## config.mk

```make
export PLATFORM = asap7
export DESIGN_NAME = timestep_seq
export DESIGN_NICKNAME = d
export VERILOG_FILES = /design/src/rtl/timestep_seq_pkg.sv /design/src/rtl/timestep_seq_step_dec.sv /design/src/rtl/timestep_seq.sv
export SDC_FILE = /design/constraint.sdc
export NUM_CORES = 1
export LEC_CHECK = 0
export BUFFER_PORTS_ARGS = -buffer_cell BUFx2_ASAP7_75t_R
export CAP_MARGIN = 20
export CORE_MARGIN = 2.5
export CORE_UTILIZATION = 30
export CORNER = BC
export CTS_CLUSTER_DIAMETER = 15
export DETAILED_ROUTE_END_ITERATION = 8
export GPL_TIMING_DRIVEN = 1
export SYNTH_ARGS = -nofsm -noshare
export SYNTH_HDL_FRONTEND = slang
export SYNTH_SLANG_ARGS = --single-unit
```

## constraint.sdc

```tcl
# times in ps, capacitances in fF
create_clock -name clk_i -period 230 [get_ports clk_i]
set_clock_uncertainty 5 [all_clocks]
set_input_delay 23 -clock clk_i [delete_from_list [all_inputs] [get_ports clk_i]]
set_output_delay 23 -clock clk_i [all_outputs]
set_load 0.5 [all_outputs]
```

## src/rtl/timestep_seq_pkg.sv

```systemverilog
// timestep_seq_pkg: shared state encoding and default step count for the timestep sequencer.
package timestep_seq_pkg;
    localparam int NSTEPS_DEFAULT = 11;
    localparam logic [0:0] S_IDLE = 1'b0;
    localparam logic [0:0] S_RUN  = 1'b1;
endpackage

```

## src/rtl/timestep_seq_step_dec.sv

```systemverilog
// step_dec: binary step index to one-hot decode, bit 0 on the MSB side; out-of-range indices give all zeros.
module step_dec #(
    parameter int N = 11,
    parameter int W = $clog2(N)
) (
    input  logic [W-1:0] idx_i,
    output logic [0:N-1] t_o
);
    for (genvar k = 0; k < N; k++) begin : g_dec
        assign t_o[k] = idx_i == W'(k);
    end
endmodule

```

## src/rtl/timestep_seq.sv

```systemverilog
// timestep_seq: control timestep counter that runs 0..LastQ per instruction, with stall,
// early clear and a one-cycle Done pulse on completion.
module timestep_seq
    import timestep_seq_pkg::*;
#(
    parameter int NSTEPS = NSTEPS_DEFAULT,
    parameter int CW     = $clog2(NSTEPS)
) (
    input  logic          clk_i,
    input  logic          rst_i,
    input  logic          run_i,
    input  logic [CW-1:0] last_i,
    input  logic          stall_i,
    input  logic          clr_i,
    output logic [CW-1:0] count_o,
    output logic [0:NSTEPS-1] t_o,
    output logic          busy_o,
    output logic          done_o
);
    logic [0:0]    state_q, state_d;
    logic [CW-1:0] count_q, count_d;
    logic [CW-1:0] last_q, last_d;
    logic          done_q, done_d;
    logic [CW-1:0] last_lim;
    // Clamp the requested final step so Count can never leave the decode range.
    assign last_lim = last_i > CW'(NSTEPS - 1) ? CW'(NSTEPS - 1) : last_i;
    always_comb begin
        state_d = state_q;
        count_d = count_q;
        last_d  = last_q;
        done_d  = 1'b0;
        if (state_q == S_IDLE) begin
            if (run_i && !clr_i) begin
                last_d = last_lim;
                if (last_lim == '0) begin
                    done_d = 1'b1;
                end else begin
                    state_d = S_RUN;
                    count_d = CW'(1);
                end
            end
        end else if (clr_i || (!stall_i && count_q == last_q)) begin
            state_d = S_IDLE;
            count_d = '0;
            done_d  = 1'b1;
        end else if (!stall_i) begin
            count_d = count_q + CW'(1);
        end
    end
    always_ff @(posedge clk_i) begin
        if (rst_i) begin
            state_q <= S_IDLE;
            count_q <= '0;
            last_q  <= '0;
            done_q  <= 1'b0;
        end else begin
            state_q <= state_d;
            count_q <= count_d;
            last_q  <= last_d;
            done_q  <= done_d;
        end
    end
    assign count_o = count_q;
    assign busy_o  = state_q == S_RUN;
    assign done_o  = done_q;
    step_dec #(.N(NSTEPS), .W(CW)) u_dec (
        .idx_i(count_q),
        .t_o  (t_o)
    );
endmodule

```

==> results by stage, run 1 <==
Synthesis:
- The cell taking the most area after synthesis is DFFHQNx1.
- Summing the areas of all xor and xnor instances in the mapped netlist gives 7.54% of the synthesized area.
- The proportion of synthesized flip-flops having asynchronous set or reset is 0%.
- The most instantiated flip-flop cell in the synthesis netlist is DFFHQNx1.
- The synthesized cell area is 11.2 um2.
- By area the synthesized netlist is led by DFFHQNx1 26%, AND3x1 6.2%, AOI221x1 5.5%.
- The most frequently used cell type in the post-synthesis netlist is INVx1.
- The number of synthesis warnings is 1.
- The synthesized netlist cell count is 90.
- The flip-flop and latch count after synthesis is 10.
- Synthesis instantiated 26 different standard cells from the library.
- Summing the areas of all compound-gate instances in the mapped netlist gives 22.4% of the synthesized area.
- The average instance area after synthesis is 0.125 um2.
- The top cell type by area accounts for 26.0% of the synthesized area.
- By count the netlist is led by 11 x INVx1, 10 x DFFHQNx1, 8 x AND3x1.
- Summing the sequential cell areas from Yosys gives 26.0% of the chip area.
- The net count of the mapped netlist is 99.
- By area, the combinational part of the netlist is dominated by simple AND/OR/NAND/NOR gates.
- The simple-gate portion of the synthesized area is 32.8%.
- The adder and majority gate portion of the synthesized area is 0%.

Routing:
- The remaining antenna violation count is 0.
- The average vias per placed instance is 5.39.
- The total number of vias is 830.
- The overall routed net length is 256 um.
- The routed wirelength normalized by instance count is 1.66 um.
- In the routed design, unresolved DRC markers number 0.
- The count of routing violations after the opening detailed-route iteration is 15.
- The first detailed-routing pass took 3 iterations.

Worst setup path:
- The peak per-stage delay on the critical path is 63 ps.
- Broken down by cell family, the worst path's largest delay share belongs to flip-flops.
- The critical path is of the flop to output port type.
- The worst path arrival time is 172 ps.
- The startpoint of the worst-slack reg-to-reg timing path is count_o[2]$_SDFFE_PP0P_.
- The data required time of the critical path is 202 ps.
- The highest-delay cell along the critical path is DFFHQNx1.
- The number of buffers and inverters on the critical path is 2.
- The startpoint type of the worst setup path is a flop.
- The register-to-register setup slack is 45 ps.
- The beginning of the critical path is count_o[1]$_SDFFE_PP0P_.
- Walking the worst path, the cells encountered are INVx1 -> AND2x2 -> AND3x1 -> BUFx2.
- STA classifies the critical path endpoint as an output port.
- The peak fanout along the critical path is 10.

Finish:
- The area growth from synthesis to layout is 23.4%.
- The final layout contains 123 nets.
- 0 antenna diodes ended up in the layout.
- The share of cells above drive strength 1 is 43.8%.
- The number of fill cells is 195.
- At the end of the flow the core is filled with cells to 40.3%.
- The post-layout instance count excluding filler cells is 154.

CTS:
- The number of buffers between clock root and the deepest sink is 2.
- The clock net in this run drives a total of 10 sinks.
- The number of buffers inserted to repair setup after CTS is 0.
- The later pin in the worst-skew pair is clocked with a latency of 29 ps.
- The total number of H-tree levels is 1.
- TritonCTS built the clock tree.
- The cell sitting at the root of the clock tree is a BUFx2.
- TritonCTS created 3 clock buffers.
- The number of hold buffers added after CTS is 0.
- The number of gates resized after CTS was 0.
- The clock-pin slew on the worst setup and hold paths is 13 ps.

STA:
- The setup violation total in the final timing report is 0.
- After layout, the worst path uses 86.8% of the clock period.
- The final critical-path required period is 200 ps.
- In the final timing run, aggregate negative setup slack is 0 ps.
- Setup repair after global routing left no endpoint under its margin.
- The number of endpoints with negative hold slack in the final report is 0.
- For the pin with the worst max-slew slack, the measured transition is 75.2 ps.
- For this run, the top clock speed supported by timing is 5.01 GHz.
- The final-report max-slew violation count is 0.
- The tightest slew margin relative to the limit is 76.5%.
- The worst setup slack after layout is 30.4 ps.

Die:
- The count of pins on the block boundary is 26.
- The number of standard-cell rows in the floorplan is 21.
- The standard cell core area is 34.3 um2.
- In this run the vertical extent of the chip is 11.1 um.
- The floorplan step defined a die boundary enclosing 123 um2.
- The initial utilization of the core area, before any placement, comes to 32.7%.
- The floorplan step set the die width to 11.1 um.

Power:
- The power density over cell area is 10500 nW/um2.
- Total power for the finished layout comes to 0.000145 W.
- The maximum VDD drop is 2.21 mV.
- The leakage power of the design is 8.38 nW.

Placement:
- Including well taps, the total number of placed cells is 151.
- At the placement stage, the worst setup path has a slack of 46.2 ps.
- The number of port buffers is 25.
- The placed wire-length estimate after detailed placement is 214 um.
- Routability-driven placement finished with a final weighted congestion of 0.481.

Run:
- The tool flagged a number of max-cap violations equal to 0.

Global route:
- The via count of the first global-routing pass was 807.
- The global router's overall resource usage is 2.54%.
- The leftover overflow at the end of global routing is 0.
- The pin count of the biggest net entering global routing is 15.
- The global-route wire length before repair is 401 um.

Worst hold path:
- The startpoint of the lowest-slack hold path is rst_i.
- The type of the most critical hold path is input pin to flop.

Run status:
- The run finished with clean final reports.
[sequential cells by signal, indices dropped and copies added (netlist names)]
signal / flops
last_q: 4
count_o: 4
busy_o: 1
done_o: 1
[worst reg2reg max path: stages (launching register included)]
cell,delay (ps)
DFFHQNx1,68
XNOR2x2,34
AND5x2,24
OR3x2,30
AOI221x1,13
[final timing paths]
path / endpoint / cells after the start
setup / recovery: t_o[2] / 4
hold / removal: count_o[3]$_SDFFE_PP0P_ / 2
hold reg to reg: last_q[2]$_SDFFE_PP0P_ / 2
setup reg to reg: count_o[2]$_SDFFE_PP0P_ / 4
[layout make-up]
cell class,instances,area (um2),share of cell area [%]
Multi-Input combinational cell,61,7.03,50.8
Timing Repair Buffer,26,1.91,13.8
Tap cell,42,1.22,8.85
Sequential cell,10,2.92,21.1
Inverter,12,0.539,3.90
Clock buffer,3,0.219,1.58
[cells in the final DEF, fill, tap and decap left out]
| master | n |
|---|---|
| OR5x1 | 1 |
| OAI21x1 | 3 |
| OR3x1 | 7 |
| BUFx2 | 28 |
| AND4x2 | 1 |
| AO21x1 | 1 |
| OA211x2 | 2 |
| OR2x2 | 4 |
| XNOR2x1 | 3 |
| AND3x1 | 8 |
| AND4x1 | 3 |
| INVx2 | 1 |
| OR3x2 | 2 |
| AND5x2 | 1 |
| XNOR2x2 | 2 |
| BUFx3 | 1 |
| AOI221x1 | 3 |
| DFFHQNx1 | 10 |
| OR4x1 | 1 |
| NOR2x1 | 3 |
| AOI21x1 | 5 |
| OA21x2 | 2 |
| NAND2x1 | 4 |
| AND2x2 | 3 |
| OA31x2 | 2 |
| INVx1 | 11 |
[logic make-up after synthesis]
| kind of cell | after synthesis |
|---|---|
| buf+inv | 19 |
| xor+xnor | 5 |
| flops | 10 |
| simple gates | 38 |
| compound gates | 18 |
[power breakdown]
part	switching [W]	internal [W]
registers	0.00000451	0.0000693
logic	0.0000167	0.0000166
clock network	0.0000208	0.0000176
[metrics by stage]
step           instance area (um2)  hold WS, ps
5_1_grt                       13.8         5.74
3_5_place_dp                  13.6         38.0
6_report                      13.8         5.91
2_1_floorplan                 11.2         22.2
4_1_cts                       13.8         5.50
3_3_place_gp                  13.6         37.9
[layer usage]
layer,wire [um],track usage (%),vias up
M1,-,-,350
M2,101,5.22,427
M3,116,4.73,39
M4,25,1.75,14
M5,12,0.696,0
M6,0,0,0
M7,0,0,-
No activity file was read; power rests on OpenSTA's default activity.
==> run 2, diff against run 1 <==
==> constraint.sdc (replaced) <==
# times in ps, capacitances in fF
create_clock -name clk_i -period 230 [get_ports clk_i]
set_clock_uncertainty 5 [all_clocks]
set_input_delay 23 -clock clk_i [delete_from_list [all_inputs] [get_ports clk_i]]
set_output_delay 23 -clock clk_i [all_outputs]
set_load 2 [all_outputs]
==> results by stage, run 2 (synthesis gave the netlist of run 1 again) <==
Run status:
- The flow ran to the end, and the final reports show no timing, DRC or antenna violations.

Routing:
- The post-detailed-route DRC marker count is 0.
- The routed wirelength normalized by instance count is 1.69 um.
- The count of nets left with antenna violations once routing finished came out at 0.
- The total number of vias is 853.
- In the detailed route, the total length drawn on M3 is 117 um.
- The post-route M2 wirelength is 105 um.
- The count of routing violations after the opening detailed-route iteration is 10.
- The detailed-routed wire length on M4 is 22 um.
- The detailed-router iteration count before antenna repair is 2.
- Using the TritonRoute via totals, the vias-per-cell ratio works out to 5.54.
- The overall routed net length is 260 um.

Global route:
- The via count of the first global-routing pass is 827.
- The leftover overflow at the end of global routing is 0.
- The global-route wire length before repair is 418 um.
- The pin count of the biggest net entering global routing is 15.
- The global router's overall resource usage is 2.62%.

Worst setup path:
- The worst path arrival time is 173 ps.
- The type of the setup path with the least slack is flop to output port.
- The register-to-register setup slack is 46 ps.
- The peak fanout along the critical path is 10.
- The worst setup path is captured at an output port.
- The peak per-stage delay on the critical path is 63 ps.
- The cell family contributing the most delay on the critical path is flip-flops.
- The number of buffers and inverters on the critical path is 2.
- Walking the worst path, the cells encountered are INVx1 -> AND2x2 -> AND3x1 -> BUFx2.
- STA classifies the critical path startpoint as a flop.
- Data on the critical path is required at its endpoint by 202 ps.
- The highest-delay cell along the critical path is DFFHQNx1.

CTS:
- In this run, post-CTS repair resized a total of 0 instances.
- The number of sinks driven by the clock tree is 10.
- After clock tree synthesis, the flow added hold-fix buffers numbering 0.
- The number of setup buffers added after CTS is 0.
- After clock tree synthesis, the clock-pin slew on the worst setup and hold paths is 15 ps.
- The cell sitting at the root of the clock tree is a BUFx2.
- The total number of H-tree levels is 1.
- TritonCTS built the clock tree.
- In this run, CTS created clock tree buffers numbering 3.
- The number of buffers between clock root and the deepest sink is 2.
- The clock network latency to the later pin of the worst-skew pair is 29 ps.

Finish:
- Leaving out fill and tap cells, the most frequent cell in the layout is BUFx2.
- The final antenna diode count is 0.
- After the last flow step, the layout net total stands at 123.
- After routing the design area is 13.8 um2.
- The total area of multi-input combinational cells is 7.03 um2.
- In the layout the commonest cells are 28 x BUFx2, 11 x INVx1, 10 x DFFHQNx1.
- In the final layout, the share of cells above drive strength 1 is 43.8%.
- After filler insertion, the fill cell instance count of the layout stands at 196.
- The post-synthesis to final-layout area growth is 23.4%.
- Registers take 2.92 um2.

Placement:
- The final weighted congestion in routability-driven placement is 0.480.
- The number of port buffers is 25.
- Summing all placed instances gives a cell area of 13.6 um2.
- Prior to clock tree synthesis, the placed netlist has a worst setup slack of 46.1 ps.
- Once detailed placement completed, the half-perimeter wirelength came to 218 um.

STA:
- The worst setup slack after layout is 28.6 ps.
- The post-route setup TNS is 0 ps.
- The slew of the pin with the lowest slew margin is 73.2 ps.
- For this run, the top clock speed supported by timing is 4.96 GHz.
- The final critical-path required period is 201 ps.
- The tightest slew margin relative to the limit is 77.1%.
- The final-report max-slew violation count is 0.
- The number of endpoints with negative hold slack in the final report is 0.
- Setup repair after global routing left no endpoint under its margin.
- Setup violations remaining at the end of the flow were counted as 0.
- The share of the clock period used by the worst path after layout is 87.6%.

Die:
- Once the floorplan was initialized, standard cells occupied 32.7% of the core.
- The die is 11.1 um wide.
- The standard cell core area is 34.3 um2.
- The die is 11.1 um tall.
- The total die area is 123 um2.
- The floorplan has 21 rows.
- The count of pins on the block boundary is 26.

Power:
- The worst-case IR drop observed on VDD is 2.36 mV.
- For this design the static power due to leakage is 8.38 nW.
- In this run the power density over the cells is 10700 nW/um2.
- The overall power after layout is 0.000148 W.

Run:
- The number of maximum-capacitance constraint violations is 0.

Worst hold path:
- The path class of the tightest hold or removal check is input pin to flop.
## run 2: cell counts in the layout (fill, tap and decap cells not counted)
No cell type changed its count.
## run 2: power breakdown
group          leakage [nW]  internal (W)  switching, W
Combinational          6.61     0.0000166     0.0000184
Sequential             1.64     0.0000693    0.00000441
Clock                 0.130     0.0000176     0.0000219
Total                  8.38      0.000103     0.0000446
## run 2: area by class of cell
class / count / share of cell area, %
Multi-Input combinational cell: 61 / 50.8
Sequential cell: 10 / 21.1
Timing Repair Buffer: 26 / 13.8
Tap cell: 42 / 8.85
Inverter: 12 / 3.90
Clock buffer: 3 / 1.58
## run 2: worst paths after layout
path | startpoint | cells after the start | endpoint
worst min register to register | last_q[2]$_SDFFE_PP0P_ | 2 | last_q[2]$_SDFFE_PP0P_
worst max register to register | count_o[2]$_SDFFE_PP0P_ | 4 | count_o[1]$_SDFFE_PP0P_
worst min-delay path | rst_i | 2 | busy_o$_SDFF_PP0_
worst max-delay path | count_o[1]$_SDFFE_PP0P_ | 4 | t_o[10]
## run 2: per-stage QoR
| step | hold slack, ps | instances | utilization [%] |
|---|---|---|---|
| 2_1_floorplan | 22.4 | 90 | - |
| 4_1_cts | 5.35 | 154 | 40.3 |
| 6_report | 5.92 | 154 | 40.3 |
| 3_3_place_gp | 38.1 | 151 | 39.7 |
| 5_1_grt | 5.38 | 154 | 40.3 |
| 3_5_place_dp | 38.3 | 151 | 39.7 |
## run 2: per-layer routing
metal	share of wire [%]	track usage [%]
M2	40	5.47
M3	45	4.80
M4	8.5	1.69
M5	5.8	0.861
M6	0	0
M7	0	0
==> run 3, diff against run 2 <==
--- a/config.mk
+++ b/config.mk
@@ -5,6 +5,7 @@
 export SDC_FILE = /design/constraint.sdc
 export NUM_CORES = 1
 export LEC_CHECK = 0
+export ABC_CLOCK_PERIOD_IN_PS = 250
 export BUFFER_PORTS_ARGS = -buffer_cell BUFx2_ASAP7_75t_R
 export CAP_MARGIN = 20
 export CORE_MARGIN = 2.5
==> constraint.sdc (replaced) <==
# times in ps, capacitances in fF
create_clock -name clk_i -period 250 [get_ports clk_i]
set_clock_uncertainty 5 [all_clocks]
set_input_delay 25 -clock clk_i [delete_from_list [all_inputs] [get_ports clk_i]]
set_output_delay 25 -clock clk_i [all_outputs]
set_load 2 [all_outputs]
==> results by stage, run 3 (synthesis gave the netlist of run 1 again) <==
Run status:
- The run finished with clean final reports.

Global route:
- The global router's overall resource usage is 2.55%.
- Entering global routing, the biggest net connects 15 pins.
- The via count of the first global-routing pass is 819.
- Global routing finished with a remaining overflow of 0.
- The first global-routing pass estimated 399 um of wire.

Placement:
- The final weighted congestion in routability-driven placement is 0.481.
- Detailed placement finished with a half-perimeter wire length of 211 um.
- The number of port buffers is 25.

Worst setup path:
- Data on the critical path is required at its endpoint by 220 ps.
- The type of the setup path with the least slack is flop to output port.
- The largest single stage delay on the critical path is 63 ps.
- On the critical path, the stage with the largest delay is an instance of DFFHQNx1.
- The startpoint of the worst-slack reg-to-reg timing path is count_o[2]$_SDFFE_PP0P_.
- The startpoint type of the worst setup path is a flop.
- The sort of element at the end of the critical path is an output port.
- The worst register-to-register path has a setup slack of 64 ps.
- The beginning of the critical path is count_o[1]$_SDFFE_PP0P_.
- The endpoint of the worst register-to-register path is count_o[2]$_SDFFE_PP0P_.
- Walking the worst path, the cells encountered are INVx1 -> AND2x2 -> AND3x1 -> BUFx2.
- The logic depth of the worst register-to-register path is 4.
- STA puts the critical path data arrival time at 172 ps.
- Along the worst path, the maximum fanout reaches 10.

Die:
- For this configuration, the core starts out at a cell density of 32.7%.
- The die covers 123 um2.
- Measured along the x axis, the die boundary spans 11.1 um.
- The region available for standard cell placement spans 34.3 um2.
- Pin placement for this block handled 26 I/O pins.
- The die is 11.1 um tall.
- The number of standard-cell rows in the floorplan is 21.

CTS:
- The number of buffers inserted to repair setup after CTS is 0.
- In this run the number of H-tree levels came out at 1.
- Clock tree synthesis selected as its root buffer the cell BUFx2.
- TritonCTS created 3 clock buffers.
- The number of buffers between clock root and the deepest sink is 2.
- TritonCTS built the clock tree.
- CTS saw 10 sinks.
- Post-CTS repair changed the size of 0 cells.
- The number of hold buffers added after CTS is 0.
- The clock network latency to the later pin of the worst-skew pair is 29 ps.
- The clock-pin slew on the worst setup and hold paths is 14 ps.

STA:
- The peak clock frequency supported by timing is 4.94 GHz.
- The share of the clock period used by the worst path after layout is 81.0%.
- The number of endpoints with negative hold slack in the final report was 0.
- The final-report max-slew violation count is 0.
- The slew of the pin with the lowest slew margin is 75.8 ps.
- Headroom to the max-slew limit came out at 76.3%.
- Setup repair after global routing left no endpoint under its margin.
- The tightest hold path in the finished design has a slack of 8.19 ps.
- The setup violation total in the final timing report is 0.
- Setup total negative slack on the finished layout was measured at 0 ps.
- The routed design could run at a clock period as short as 202 ps.

Worst hold path:
- In this run the most critical hold path is launched from rst_i.
- The end point of the worst hold path is busy_o$_SDFF_PP0_.
- The type of the most critical hold path is input pin to flop.
- The count of cells along the worst hold path is 2.

Routing:
- Before antenna repair, the detailed router went through 2 iterations.
- The detailed router placed 818 vias in this run.
- In the routed layout, each cell is associated on average with a via count of 5.35.
- The routed wirelength normalized by instance count is 1.63 um.
- The overall routed net length is 250 um.
- In this run, the number of DRC markers left after iteration 0 of detailed routing was 14.
- The remaining antenna violation count is 0.
- For this run, design rule violations remaining after detail routing come to 0.

Finish:
- Relative to the synthesized area, the layout overhead comes to 22.6%.
- The number of antenna diodes in the final layout is 0.
- The net total in the final layout is 122.
- The library cell used most frequently in the layout, excluding fill and tap cells, is BUFx2.
- At the end of the flow the core is filled with cells to 40.1%.
- Counting the fill cells in the layout gives 196.
- The share of cells above drive strength 1 is 43.2%.
- Leaving out fill and tap cells, the most frequent cells in the layout are 28 x BUFx2, 11 x INVx1, 10 x DFFHQNx1.

Power:
- In this run the power density over the cells is 9840 nW/um2.
- Summed over all cells, the static leakage comes to 8.22 nW.
- Across the VDD grid, the largest voltage drop is 2.00 mV.

Run:
- Max-cap violations in this run came to 0.
-- run 3: cell types whose count changed in the layout (fill, tap and decap cells not counted), sizes merged --
| cell | before | now |
|---|---|---|
| BUF | 29 | 28 |
-- run 3: layout make-up --
cell class                 count  area, um2  area share [%]
inverter                      12      0.539            3.92
clock buffer                   3      0.219            1.59
sequential                    10       2.92            21.2
multi-input combinational     61       7.03            51.1
tap                           42       1.22            8.91
timing repair buffer          25       1.82            13.3
-- run 3: routing by layer --
metal | wire length (um) | vias up | GRT usage, %
M3 | 115 | 34 | 4.68
M2 | 98 | 421 | 5.22
M5 | 12 | 0 | 0.762
M6 | 0 | 0 | 0
M1 | - | 349 | -
M4 | 23 | 14 | 1.82
M7 | 0 | - | 0
-- run 3: critical path, delay by kind of cell, from the launching register on --
family | cells | cell delay (ps)
AND/OR/NAND/NOR | 2 | 39
buffers and inverters | 2 | 40
flip-flops | 1 | 63
-- run 3: report_power, final --
part	internal [W]	leakage [nW]	switching [W]
Combinational	0.0000153	6.45	0.0000168
Clock	0.0000162	0.130	0.0000192
Sequential	0.0000638	1.64	0.00000407
Total	0.0000952	8.22	0.0000401
-- run 3: stage by stage --
stage | setup slack (ps) | instances | cell area (um2) | power, W
2_1_floorplan | 92.6 | 90 | 11.2 | 0.0000958
3_3_place_gp | 68.1 | 150 | 13.5 | 0.000102
3_5_place_dp | 66.1 | 150 | 13.5 | 0.000102
4_1_cts | 46.7 | 153 | 13.7 | 0.000137
5_1_grt | 41.1 | 153 | 13.7 | 0.000140
6_report | 47.5 | 153 | 13.7 | 0.000135
-- run 3: worst max path at each step --
stage	cells after the start	endpoint
6_report	4	t_o[10]
5_1_grt	4	t_o[6]
4_1_cts	4	t_o[2]
3_5_place_dp	4	count_o[3]$_SDFFE_PP0P_
3_3_place_gp	4	count_o[3]$_SDFFE_PP0P_
2_1_floorplan	5	count_o[3]$_SDFFE_PP0P_
